==> src/rtl/pos_sync_bank_if.sv <==
// Bus bundle between the UART position decoder (master) and the frame-synchronised
// position bank (slave).
interface pos_sync_bank_if #(
    parameter int WIDTH    = 10,
    parameter int CHANNELS = 2
);
    logic [CHANNELS-1:0]       i_valid;
    logic [CHANNELS*WIDTH-1:0] i_data;
    logic                      i_frame_start;
    logic                      i_clear_overrun;
    logic [CHANNELS*WIDTH-1:0] o_pos;
    logic [CHANNELS-1:0]       o_updated;
    logic [CHANNELS-1:0]       o_overrun;

    modport master (
        output i_valid, i_data, i_frame_start, i_clear_overrun,
        input  o_pos, o_updated, o_overrun
    );

    modport slave (
        input  i_valid, i_data, i_frame_start, i_clear_overrun,
        output o_pos, o_updated, o_overrun
    );
endinterface

==> src/rtl/pos_sync_bank.sv <==
// Per-channel delay pipeline, playfield clamp and pending register; positions are
// committed to the render side only on a frame boundary so paddles never tear.
module pos_sync_bank #(
    parameter int WIDTH     = 10,
    parameter int CHANNELS  = 2,
    parameter int STAGES    = 2,
    parameter int MAX_POS   = 479,
    parameter int RESET_POS = 240
) (
    input  logic          i_clk,
    input  logic          i_rst_n,
    pos_sync_bank_if.slave bus
);
    localparam logic [WIDTH-1:0] MAX_W   = WIDTH'(MAX_POS);
    localparam logic [WIDTH-1:0] RESET_W = WIDTH'(RESET_POS);

    for (genvar gi = 0; gi < CHANNELS; gi++) begin : g_chan
        logic [STAGES-1:0] pipe_valid_reg;
        logic [WIDTH-1:0]  pipe_data_reg [STAGES];
        logic              tail_valid;
        logic [WIDTH-1:0]  tail_clamped;
        logic [WIDTH-1:0]  pending_reg;
        logic              pending_flag_reg;
        logic [WIDTH-1:0]  pos_reg;
        logic              updated_reg;
        logic              overrun_reg;

        assign tail_valid   = pipe_valid_reg[STAGES-1];
        assign tail_clamped = (pipe_data_reg[STAGES-1] > MAX_W) ? MAX_W
                                                                : pipe_data_reg[STAGES-1];

        // Valid travels with its data and the pipe never stalls, so bubbles pass through.
        always_ff @(posedge i_clk) begin
            if (!i_rst_n) begin
                pipe_valid_reg <= '0;
                for (int s = 0; s < STAGES; s++) begin
                    pipe_data_reg[s] <= '0;
                end
            end else begin
                pipe_valid_reg[0] <= bus.i_valid[gi];
                pipe_data_reg[0]  <= bus.i_data[gi*WIDTH +: WIDTH];
                for (int s = 1; s < STAGES; s++) begin
                    pipe_valid_reg[s] <= pipe_valid_reg[s-1];
                    pipe_data_reg[s]  <= pipe_data_reg[s-1];
                end
            end
        end

        always_ff @(posedge i_clk) begin
            if (!i_rst_n) begin
                pending_reg      <= '0;
                pending_flag_reg <= 1'b0;
                pos_reg          <= RESET_W;
                updated_reg      <= 1'b0;
                overrun_reg      <= 1'b0;
            end else begin
                updated_reg <= 1'b0;
                if (bus.i_clear_overrun) begin
                    overrun_reg <= 1'b0;
                end
                if (bus.i_frame_start) begin
                    // A word arriving on the boundary itself wins over the older pending one.
                    if (tail_valid) begin
                        pos_reg          <= tail_clamped;
                        pending_flag_reg <= 1'b0;
                        updated_reg      <= 1'b1;
                    end else if (pending_flag_reg) begin
                        pos_reg          <= pending_reg;
                        pending_flag_reg <= 1'b0;
                        updated_reg      <= 1'b1;
                    end
                end else if (tail_valid) begin
                    pending_reg      <= tail_clamped;
                    pending_flag_reg <= 1'b1;
                    if (pending_flag_reg) begin
                        overrun_reg <= 1'b1;
                    end
                end
            end
        end

        assign bus.o_pos[gi*WIDTH +: WIDTH] = pos_reg;
        assign bus.o_updated[gi]            = updated_reg;
        assign bus.o_overrun[gi]            = overrun_reg;
    end
endmodule

==> src/flat_wrapper.sv <==
// flat-port wrapper written by rule: the top's interface ports become plain ports
module pos_sync_bank_flat 
#(
    parameter int WIDTH     = 10,
    parameter int CHANNELS  = 2,
    parameter int STAGES    = 2,
    parameter int MAX_POS   = 479,
    parameter int RESET_POS = 240
)
  (i_clk, i_rst_n, bus_i_valid, bus_i_data, bus_i_frame_start, bus_i_clear_overrun, bus_o_pos, bus_o_updated, bus_o_overrun);
  pos_sync_bank_if #(.WIDTH(WIDTH), .CHANNELS(CHANNELS)) bus_i ();
  input  logic i_clk;
  input  logic i_rst_n;
  input wire logic [$bits(bus_i.i_valid)-1:0] bus_i_valid;
  input wire logic [$bits(bus_i.i_data)-1:0] bus_i_data;
  input wire logic [$bits(bus_i.i_frame_start)-1:0] bus_i_frame_start;
  input wire logic [$bits(bus_i.i_clear_overrun)-1:0] bus_i_clear_overrun;
  output wire logic [$bits(bus_i.o_pos)-1:0] bus_o_pos;
  output wire logic [$bits(bus_i.o_updated)-1:0] bus_o_updated;
  output wire logic [$bits(bus_i.o_overrun)-1:0] bus_o_overrun;
  assign bus_i.i_valid = bus_i_valid;
  assign bus_i.i_data = bus_i_data;
  assign bus_i.i_frame_start = bus_i_frame_start;
  assign bus_i.i_clear_overrun = bus_i_clear_overrun;
  assign bus_o_pos = bus_i.o_pos;
  assign bus_o_updated = bus_i.o_updated;
  assign bus_o_overrun = bus_i.o_overrun;
  pos_sync_bank #(.WIDTH(WIDTH), .CHANNELS(CHANNELS), .STAGES(STAGES), .MAX_POS(MAX_POS), .RESET_POS(RESET_POS)) u_core (.i_clk(i_clk), .i_rst_n(i_rst_n), .bus(bus_i));
endmodule
==> config.mk <==
export PLATFORM = asap7
export DESIGN_NAME = pos_sync_bank_flat
export DESIGN_NICKNAME = d
export VERILOG_FILES = /design/src/rtl/pos_sync_bank_if.sv /design/src/rtl/pos_sync_bank.sv /design/src/flat_wrapper.sv
export SDC_FILE = /design/constraint.sdc
export NUM_CORES = 1
export LEC_CHECK = 0
export ABC_AREA = 1
export BUFFER_PORTS_ARGS = -buffer_cell BUFx2_ASAP7_75t_R
export CAP_MARGIN = 10
export CORE_MARGIN = 1
export CORE_UTILIZATION = 45
export CORNER = TC
export DETAILED_ROUTE_END_ITERATION = 6
export PLACE_DENSITY_LB_ADDON = 0.25
export SKIP_CTS_REPAIR_TIMING = 1
export SLEW_MARGIN = 20
export SYNTH_ARGS = -nofsm -noshare
export SYNTH_HDL_FRONTEND = slang
export SYNTH_SLANG_ARGS = --single-unit
==> constraint.sdc <==
# times in ps, capacitances in fF
create_clock -name i_clk -period 450 [get_ports i_clk]
set_clock_uncertainty 5 [all_clocks]
set_input_delay 45 -clock i_clk [delete_from_list [all_inputs] [get_ports i_clk]]
set_output_delay 45 -clock i_clk [all_outputs]
set_load 2 [all_outputs]
* Word level (Yosys, flattened, before mapping)
Memory sizes are Yosys's and may differ from the RTL's.
Index checks and enable logic that the tools add are counted.
** Operators by class
- Order comparisons :: 2
- Mux-type cells :: 24
- Bitwise operators :: 6
- Reduce and logical (&&, ||, !) cells :: 8
** Operator list (number)
- $mux W10 :: 10
- $gt A10 B9 Y1 const B :: 2
- $mux W1 :: 14
- $reduce_and A2 Y1 :: 5
- $or A1 B1 Y1 :: 4
- $reduce_bool A2 Y1 :: 2
- $not A1 Y1 :: 2
- $reduce_or A2 Y1 :: 1
** Storage, ports and cells
- Register bits after elaboration :: 50
- Memory bits (writable) :: 40
- Input port bits :: 26
- Output and inout bits :: 24
- Word-level logic and storage cells :: 54
- Memories :: 2
** Memory list
- u_core.g_chan[0].pipe_data_reg :: depth 2, bits a word 10, read ports 2, clocked after memory_dff 0, wr ports 2, RTL line pos_sync_bank.sv:19 : logic [WIDTH-1:0] pipe_data_reg [STAGES];
- u_core.g_chan[1].pipe_data_reg :: depth 2, bits a word 10, read ports 2, clocked after memory_dff 0, wr ports 2, RTL line pos_sync_bank.sv:19

* Logic depth before layout (Yosys ltp)
Gate-level depths: netlist of the first run.
- Word-level depth :: 4
- Gate-level depth with buffers :: 6

* Worst setup path after synthesis of the first run
No wires, ideal clock.
- Path type :: register to register
- Start point :: register u_core.g_chan[0].pipe_valid_reg[1]
- End point :: register u_core.g_chan[0].pos_reg[0]
- Setup time :: 20.4 ps
- Arrival :: 176.7 ps
- Required time :: 424.6 ps
- Setup slack :: 248.0 ps
- Cell stages (with the launch flop) :: 6
- Path buffers :: 1
- Cell sequence :: DFFHQNx1 -> BUFx6f -> AND2x4 -> NOR2x2 -> OR3x1 -> NAND2x2
** On the way
- Word-level cells in the longest chain between the ends :: 2
- Elaborated cells between the ends (all ways) :: 3
** Ends and longest elaborated chain
- start, declared :: RTL line pos_sync_bank.sv:18 : logic [STAGES-1:0] pipe_valid_reg;
- start signal, assigned by index :: RTL line pos_sync_bank.sv:43 : pipe_valid_reg[s] <= pipe_valid_reg[s-1];
- $reduce_bool A2 Y1 (no line)
- $reduce_and A2 Y1 (no line)
- end signal, assigned :: RTL line pos_sync_bank.sv:64 : pos_reg <= tail_clamped;
- end signal, assigned :: RTL line pos_sync_bank.sv:68 : pos_reg <= pending_reg;
- end, declared :: RTL line pos_sync_bank.sv:24 : logic [WIDTH-1:0] pos_reg;
Parallel ways exist; a longest one is shown, timed or not.
A chain may end at the register's enable or synchronous reset.

* Worst setup path after layout of the first run
- Start point :: register u_core.g_chan[1].pipe_valid_reg[1]
- End point :: register u_core.g_chan[1].pos_reg[1]
** On the way
- Word-level cells in the longest chain between the ends :: 2
- Elaborated cells between the ends (all ways) :: 3
** Ends and longest elaborated chain (RTL line)
- start, declared :: pos_sync_bank.sv:18
- start signal, assigned by index :: pos_sync_bank.sv:43
- $reduce_bool A2 Y1 (no line)
- $reduce_and A2 Y1 (no line)
- end signal, assigned :: pos_sync_bank.sv:64
- end signal, assigned :: pos_sync_bank.sv:68
- end, declared :: pos_sync_bank.sv:24
Parallel ways exist; a longest one is shown, timed or not.

==> results of run 1 <==
layout by cell type (no fill, tap or decap), types with 3 or more instances in the layout:
master    Yosys  layout
NOR2x1       30      30
BUFx2        11     102
OAI21x1      22      22
NAND2x1      30      30
OA21x2       18      18
OR3x1         8       8
NOR2x2        4       4
AO21x1        8       8
NAND2x2      11      11
OA211x2       8       8
AOI21x1      16      16
AND2x2       28      28
BUFx10        0       3
DFFHQNx1     88      88
INVx1        33      33
AOI211x1     10      10
power groups by stage:
stage	clock network (uW)	registers [uW]	logic, uW
after CTS	177	243	36.5
after floorplan	0	253	31.5
after global routing	184	244	45.0
after detailed placement	0	254	36.4
after global placement	0	254	36.2
final	175	243	42.5
cell families after synthesis:
family	share of synthesized area (%)
buffers and inverters	7.118
and+or+nand+nor	21.76
AOI/OAI and AO/OA	19.78
DFF	51.34
path summary, 6_finish.rpt:
| check | slack (ps) | to | from | depth (start not counted) |
|---|---|---|---|---|
| max | 153 | u_core.g_chan[1].pos_reg[1] | u_core.g_chan[1].pipe_valid_reg[1] | 4 |
| min reg2reg | 37 | u_core.g_chan[0].pipe_data_reg[0][14] | u_core.g_chan[0].pipe_data_reg[0][4] | 1 |
| min | 7 | u_core.g_chan[1].overrun_reg | bus_i_clear_overrun | 4 |
| max reg2reg | 153 | u_core.g_chan[1].pos_reg[1] | u_core.g_chan[1].pipe_valid_reg[1] | 4 |
cell type report:
cell class	count	area, um2	area share, %
timing repair buffer	95	6.955	11.66
clock buffer	14	2.143	3.592
inverter	37	1.706	2.859
clock inverter	2	0.2187	0.3666
sequential	88	25.66	43.01
multi-input combinational	197	20.76	34.80
tap	76	2.216	3.715
metal layers:
layer,part of all wire (%),global-route usage (%)
M7,0,0
M2,46,13.69
M6,0,0
M5,4.5,3.285
M3,42,8.935
M4,7.6,2.188
metrics by stage:
step                std cells  utilization, %
floorplan                 342               -
global placement          449           50.33
detailed placement        449           50.33
CTS                       465           52.52
global route              509           55.51
finish                    509           55.51
tightest hold or removal path, delay by kind of cell:
kind,cells,cell delay [ps]
AO/OA/AOI/OAI,1,18
buffers and inverters,2,20
AND/OR/NAND/NOR,1,18
==> impl_metrics.toml, run 1 <==
[clocking]
tritoncts = "done"
root_buffer = "BUFx2"
path_clk_slew_ps = 44
cts_sinks = 88
cts_max_level = 3
clkLatencyLatePin_ps = 68
clockBufferDepth = 2
cts_buffers = 9

[yosys]
async_reset_ff_share_pct = 0
synth_top_area_share_pct = 51.34
ys_seq_elements = 88
synth_area_leaders = "DFFHQNx1 51%, NAND2x1 5.3%, NOR2x1 5.3%"
yosys_warnings = 1
ys.flop_type = "DFFHQNx1"
synth_area_um2 = 49.98
synth_commonest_cells = "88 x DFFHQNx1, 33 x INVx1, 30 x NAND2x1, 30 x NOR2x1, 28 x AND2x2"
yosysUniqueCellTypes = 22
avgSynthCellArea_um2 = 0.1461
synth_nets = 368
syn_inst = 342
yosysMostFrequentCell = "DFFHQNx1"
synth_seq_area_share_pct = 51.34
yosysTopAreaCell = "DFFHQNx1"

[worst_setup_path]
worst-setup-path-type = "reg -> reg"
cp_max_fo = 19
startpoint_type = "flop"
path_cells = "AND2x4 -> NOR2x2 -> OR3x1 -> NAND2x2"
critical_path_required_ps = 498
crit_family = "flip-flops"
cp_slowest_stage_delay_ps = 139
cp.arrival_ps = 345
cp_slowest_cell = "DFFHQNx1"
cp_num_buf_inv = 0
end_kind = "flop"

[drt]
wl_per_cell_um = 1.297
detail_route.wirelength_um = 660
vias = 2784
wl_m4_um = 50
first_pass_iters = 4
antenna_left = 0
avgViaCountPerCell = 5.470
m3_length_um = 275
drc = 0
m2_length_um = 303
drt_iter0_drc = 28

[timing]
timing.final.hold_violations = 0
worst_slack_ps = 152.8
fmax_mhz = 3365
setup_viol = 0
finalMaxSlewViolations = 0
rsz0062_at_grt = "no"
relSlewSlack_pct = 28.46
hold_slack_ps = 7.092
worst_pin_slew_ps = 228.9
tns_ps = 0
post-route-min-period_ps = 297.2
min_period_over_period_pct = 66.04

[power]
p_sw_share_pct = 23.40
p_int_uw = 353.3
total_power_uw = 461.3
clockPowerShare_pct = 38.0
pwr-share-seq_pct = 52.8
peakVddDrop_mv = 2.834
powerDensity_nw_per_um2 = 7732
p_leak_uw = 0.05186
p_switching_uw = 108.0
comb_power_share_pct = 9.2

[floorplan]
core_um2 = 107.5
initial_core_util_pct = 46.50
rows = 38
die_h_um = 12.54
die_area_um2 = 157.2
fp.dieW_um = 12.54
pin_count = 50

[run]
maxCapViolations = 0

[placed_design]
post-place-ws_ps = 148.1
dp_hpwl_um = 456.8
place_congestion = 0.5183
place_area_um2 = 54.09
portBuffers = 49

[status]
status = "complete, no violations"

[cells_and_area]
syn2layout_area_growth_pct = 19.37
nFillCells = 542
largest_reg_flops = 40
fin_nets = 454
drive_gt1_share_pct = 42.96
final_area_um2 = 59.66
diodes = 0

[grt]
gr-total-overflow = 0
grt_pass1_wl_um = 1121
grtUsageTotal_pct = 5.608
grt_pass1_vias = 2580
grt_max_degree = 43

[hold_path]
min_path_type = "in -> reg"
(Power assumes the default switching activity.)
==> run 2: changes to the inputs <==
- ABC_AREA: 1 -> 0
- clock period: 450 -> 300 ps (I/O delays scaled with it)
==> run 2 against run 1 <==
Count of clock-buffer cells in the layout fell by 2. Critical path depth unchanged. Synthesized area down 7.1%. First-iteration DRC count rose to 3.4 times the previous value. Power grew 44%. Synthesized cell count down 7.3%. Critical path type unchanged. Largest cell class unchanged. Largest power group unchanged.
==> impl_metrics.toml, run 2 <==
[timing]
fmax_mhz = 3977
worst_pin_slew_ps = 109.9
relSlewSlack_pct = 65.65
setup_viol = 0
hold_slack_ps = 8.425
tns_ps = 0
finalMaxSlewViolations = 0
min_period_over_period_pct = 83.81
timing.final.hold_violations = 0
rsz0062_at_grt = "no"
post-route-min-period_ps = 251.4

[worst_setup_path]
worst-setup-path-type = "reg -> reg"
path_cells = "INVx3 -> OR3x2 -> OAI22x1 -> AO32x1"
cp_slowest_cell = "DFFHQNx1"
cp_max_fo = 11
critical_path_required_ps = 348
cp.arrival_ps = 300
startpoint_type = "flop"
end_kind = "flop"
cp_slowest_stage_delay_ps = 105

[grt]
gr-total-overflow = 0
grtUsageTotal_pct = 5.734
grt_pass1_wl_um = 1101
grt_max_degree = 39
grt_pass1_vias = 2500

[clocking]
cts_sinks = 88
root_buffer = "BUFx2"
clockBufferDepth = 2
path_clk_slew_ps = 45
cts_max_level = 3
tritoncts = "done"
clkLatencyLatePin_ps = 67
cts_buffers = 9

[drt]
avgViaCountPerCell = 5.682
antenna_left = 0
wl_per_cell_um = 1.355
first_pass_iters = 4
vias = 2898
detail_route.wirelength_um = 691
drc = 0
drt_iter0_drc = 95

[yosys]
synth_commonest_cells = "88 x DFFHQNx1, 36 x NAND2x1, 31 x INVx1, 27 x AND2x2, 26 x NOR2x1"
yosys_warnings = 1
synth_top_area_share_pct = 55.26
synth_area_leaders = "DFFHQNx1 55%, NAND2x1 6.8%, AND2x2 5.1%"
yosysMostFrequentCell = "DFFHQNx1"
synth_seq_area_share_pct = 55.26
ys.flop_type = "DFFHQNx1"
yosysUniqueCellTypes = 28
ys_seq_elements = 88
avgSynthCellArea_um2 = 0.1465
yosysTopAreaCell = "DFFHQNx1"
synth_nets = 343
syn_inst = 317
synth_area_um2 = 46.44
async_reset_ff_share_pct = 0

[cells_and_area]
final_common_cell = "BUFx2"
diodes = 0
fin_util_pct = 57.48
final_cells = 510
largest_reg_flops = 40
final_cell_mix = "130 x BUFx2, 88 x DFFHQNx1, 36 x NAND2x1"
fin_nets = 457
drive_gt1_share_pct = 46.56
nFillCells = 538
syn2layout_area_growth_pct = 24.87

[status]
status = "complete, no violations"

[run]
maxCapViolations = 0

[power]
powerDensity_nw_per_um2 = 11460
peakVddDrop_mv = 4.502
p_leak_uw = 0.05106

[floorplan]
fp.dieW_um = 12.16
die_area_um2 = 147.8
rows = 37
die_h_um = 12.16
initial_core_util_pct = 46.03
pin_count = 50
core_um2 = 100.9

[hold_path]
min_path_type = "in -> reg"

[placed_design]
dp_hpwl_um = 475.9
place_congestion = 0.5364
place_inst = 422
portBuffers = 49
run 2: cell types whose count changed in the layout (fill, tap and decap cells not counted), moves of 9 or more:
cell / before / now
OA21x2: 18 / 8
OAI21x1: 22 / 2
AND3x1: 0 / 19
AOI21x1: 16 / 0
BUFx2: 102 / 130
NAND2x2: 11 / 2
run 2: kinds of logic after synthesis:
group	Yosys count	share of synthesized area, %
AO/OA/AOI/OAI	51	13.50
buffers and inverters	55	7.316
flip-flops	88	55.26
AND/OR/NAND/NOR	123	23.92
run 2: stage by stage:
stage / worst slack (ps) / instance area (um2) / total power (uW)
finish: 48.57 / 57.98 / 664.5
global placement: 62.40 / 50.67 / 427.2
floorplan: 94.51 / 46.44 / 417.2
global route: 40.68 / 57.98 / 681.6
CTS: 51.07 / 52.74 / 651.6
detailed placement: 57.83 / 50.67 / 427.6
run 2: power breakdown:
| group | switching [uW] | total (uW) | internal, uW |
|---|---|---|---|
| Sequential | 7.77 | 364 | 356 |
| Combinational | 28.2 | 63.2 | 34.9 |
| Clock | 121 | 237 | 116 |
run 2: path summary, 6_finish.rpt:
path / startpoint / to / slack [ps] / depth (start not counted)
setup / recovery: u_core.g_chan[1].pipe_valid_reg[1] / u_core.g_chan[1].pos_reg[2] / 49 / 4
hold / removal: bus_i_clear_overrun / u_core.g_chan[0].overrun_reg / 8 / 5
hold reg to reg: u_core.g_chan[0].pipe_data_reg[0][8] / u_core.g_chan[0].pipe_data_reg[0][18] / 37 / 1
setup reg to reg: u_core.g_chan[1].pipe_valid_reg[1] / u_core.g_chan[1].pos_reg[2] / 49 / 4
run 2: layer usage:
metal | GRT usage [%] | wire [um]
M3 | 9.448 | 311
M6 | 0 | 0
M4 | 2.472 | 65
M7 | 0 | 0
M2 | 13.53 | 284
M5 | 3.196 | 30
run 2: final cells by class:
type,instances,area (um2),share of cell area [%]
repair buffers,125,9.229,15.92
flip-flops and latches,88,25.66,44.25
clock inverters,4,0.3353,0.5783
clock buffers,12,1.735,2.992
multi-input cells,174,17.38,29.97
well taps,74,2.158,3.721
inverters,33,1.487,2.565
run 2: worst max-delay path, delay by kind of cell, from the launching register on:
family | cells | cell delay, ps
buf+inv | 1 | 31
compound gates | 2 | 45
flops | 1 | 105
simple gates | 1 | 49
==> run 3: changes to the inputs <==
- clock period: 300 -> 245 ps (I/O delays scaled with it)
==> run 3 against run 2 <==
First-iteration DRC count fell by 34%. Critical endpoint is now u_core.g_chan[1].overrun_reg. Core utilization up 0.14 points. Hold slack lost 4.0 ps. Die area is the same. Global-route usage decreased by 0.053 points. Power is 17% higher. Non-clock buffer count is 4 higher. Count of clock-buffer cells in the layout unchanged. Combinational power rose by 24%. Largest cell class unchanged.
==> impl_metrics.toml, run 3 (synthesis results as in run 2) <==
[cells_and_area]
nFillCells = 557
final_cell_mix = "132 x BUFx2, 88 x DFFHQNx1, 36 x NAND2x1"
syn2layout_area_growth_pct = 25.18
final_common_cell = "BUFx2"
largest_reg_flops = 40
drive_gt1_share_pct = 47.05
diodes = 0
fin_util_pct = 57.62
fin_nets = 461

[worst_setup_path]
regToRegSetupSlack_ps = 9
rr_startpoint = "u_core.g_chan[1].pipe_valid_reg[1]"
cp.arrival_ps = 287
path_cells = "OR2x2 -> OAI22x1 -> BUFx2 -> AND2x2 -> BUFx2"
cp_slowest_cell = "DFFHQNx1"
crit_family = "flip-flops"
cp_num_cells = 5
end_kind = "flop"
critical_path_required_ps = 296
cp-startpoint = "u_core.g_chan[1].pipe_valid_reg[1]"
worst-setup-path-type = "reg -> reg"
cp_slowest_stage_delay_ps = 79
cp_max_fo = 17
cp_common_cell = "BUFx2"
cp-endpoint = "u_core.g_chan[1].overrun_reg"
worstRegToRegCells = 5
cp_num_buf_inv = 2
startpoint_type = "flop"
regToRegEndpoint = "u_core.g_chan[1].overrun_reg"

[timing]
post-route-min-period_ps = 235.9
setup_viol = 0
worst_pin_slew_ps = 82.82
worst_slack_ps = 9.060
fmax_mhz = 4238
finalMaxSlewViolations = 0
relSlewSlack_pct = 74.12
rsz0062_at_grt = "no"
tns_ps = 0
hold_slack_ps = 4.396
min_period_over_period_pct = 96.30
timing.final.hold_violations = 0

[floorplan]
pin_count = 50
initial_core_util_pct = 46.03
die_area_um2 = 147.8
rows = 37
core_um2 = 100.9
fp.dieW_um = 12.16
die_h_um = 12.16

[drt]
m3_length_um = 298
drc = 0
detail_route.wirelength_um = 681
wl_per_cell_um = 1.325
first_pass_iters = 4
antenna_left = 0
drt_iter0_drc = 63
avgViaCountPerCell = 5.702
wl_m4_um = 59
m2_length_um = 295
vias = 2931

[clocking]
path_clk_slew_ps = 44
clkLatencyLatePin_ps = 67
cts_max_level = 3
cts_sinks = 88
cts_buffers = 9
root_buffer = "BUFx2"
clockBufferDepth = 2
tritoncts = "done"

[status]
status = "complete, no violations"

[grt]
grt_max_degree = 28
grtUsageTotal_pct = 5.681
gr-total-overflow = 0
grt_pass1_wl_um = 1079
grt_pass1_vias = 2415

[placed_design]
place_congestion = 0.5363
post-place-ws_ps = 31.86
portBuffers = 49
dp_hpwl_um = 468.8

[hold_path]
min_path_type = "in -> reg"
min-delay-start = "i_rst_n"

[power]
p_leak_uw = 0.05151
powerDensity_nw_per_um2 = 13420
peakVddDrop_mv = 4.883

[run]
maxCapViolations = 0
[run 3: changes by cell type in the layout (fill, tap and decap cells not counted)]
cell	before	now
INVx5	0	2
BUFx3	3	4
BUFx2	130	132
INVx3	4	2
BUFx6f	1	3
BUFx24	2	1
[run 3: worst min-delay path by stage]
stage | end | slack (ps) | depth (start not counted)
finish | u_core.g_chan[1].pos_reg[9] | 4 | 3
global route | u_core.g_chan[1].pending_flag_reg | 0.4 | 3
CTS | u_core.g_chan[1].pipe_data_reg[0][1] | -42 | 2
detailed placement | u_core.g_chan[0].pipe_data_reg[0][8] | 42 | 2
global placement | u_core.g_chan[0].pipe_valid_reg[0] | 42 | 2
floorplan | u_core.g_chan[0].pipe_data_reg[0][0] | 26 | 1
[run 3: cell type report]
cell class | count | area, um2 | share of cell area, %
Clock buffer | 12 | 1.371 | 2.358
Clock inverter | 4 | 0.3937 | 0.6772
Inverter | 33 | 1.487 | 2.558
Multi-Input combinational cell | 174 | 17.38 | 29.90
Sequential cell | 88 | 25.66 | 44.14
Tap cell | 74 | 2.158 | 3.712
Timing Repair Buffer | 129 | 9.681 | 16.65
[run 3: power breakdown]
| group | total, uW | internal [uW] | switching [uW] |
|---|---|---|---|
| Combinational | 78.4 | 43.4 | 35.0 |
| Clock | 256 | 108 | 148 |
| Sequential | 445 | 436 | 9.00 |
| Total | 780 | 588 | 192 |
[run 3: per-stage QoR]
step / cell area (um2) / power [uW] / std cells
detailed placement: 51.04 / 524.7 / 425
global placement: 51.04 / 524.3 / 425
finish: 58.13 / 779.9 / 514
global route: 58.13 / 803.1 / 514
CTS: 52.81 / 767.4 / 441
floorplan: 46.44 / 510.8 / 317
[run 3: tightest hold or removal path, cell delays in order]
cell	delay, ps
BUFx2	15
BUFx2	34
AND3x1	25
[run 3: routing by layer]
layer	global-route usage [%]	part of all wire (%)
M2	13.82	43
M3	9.160	44
M4	2.768	8.7
M5	2.668	4.0
M6	0	0
M7	0	0
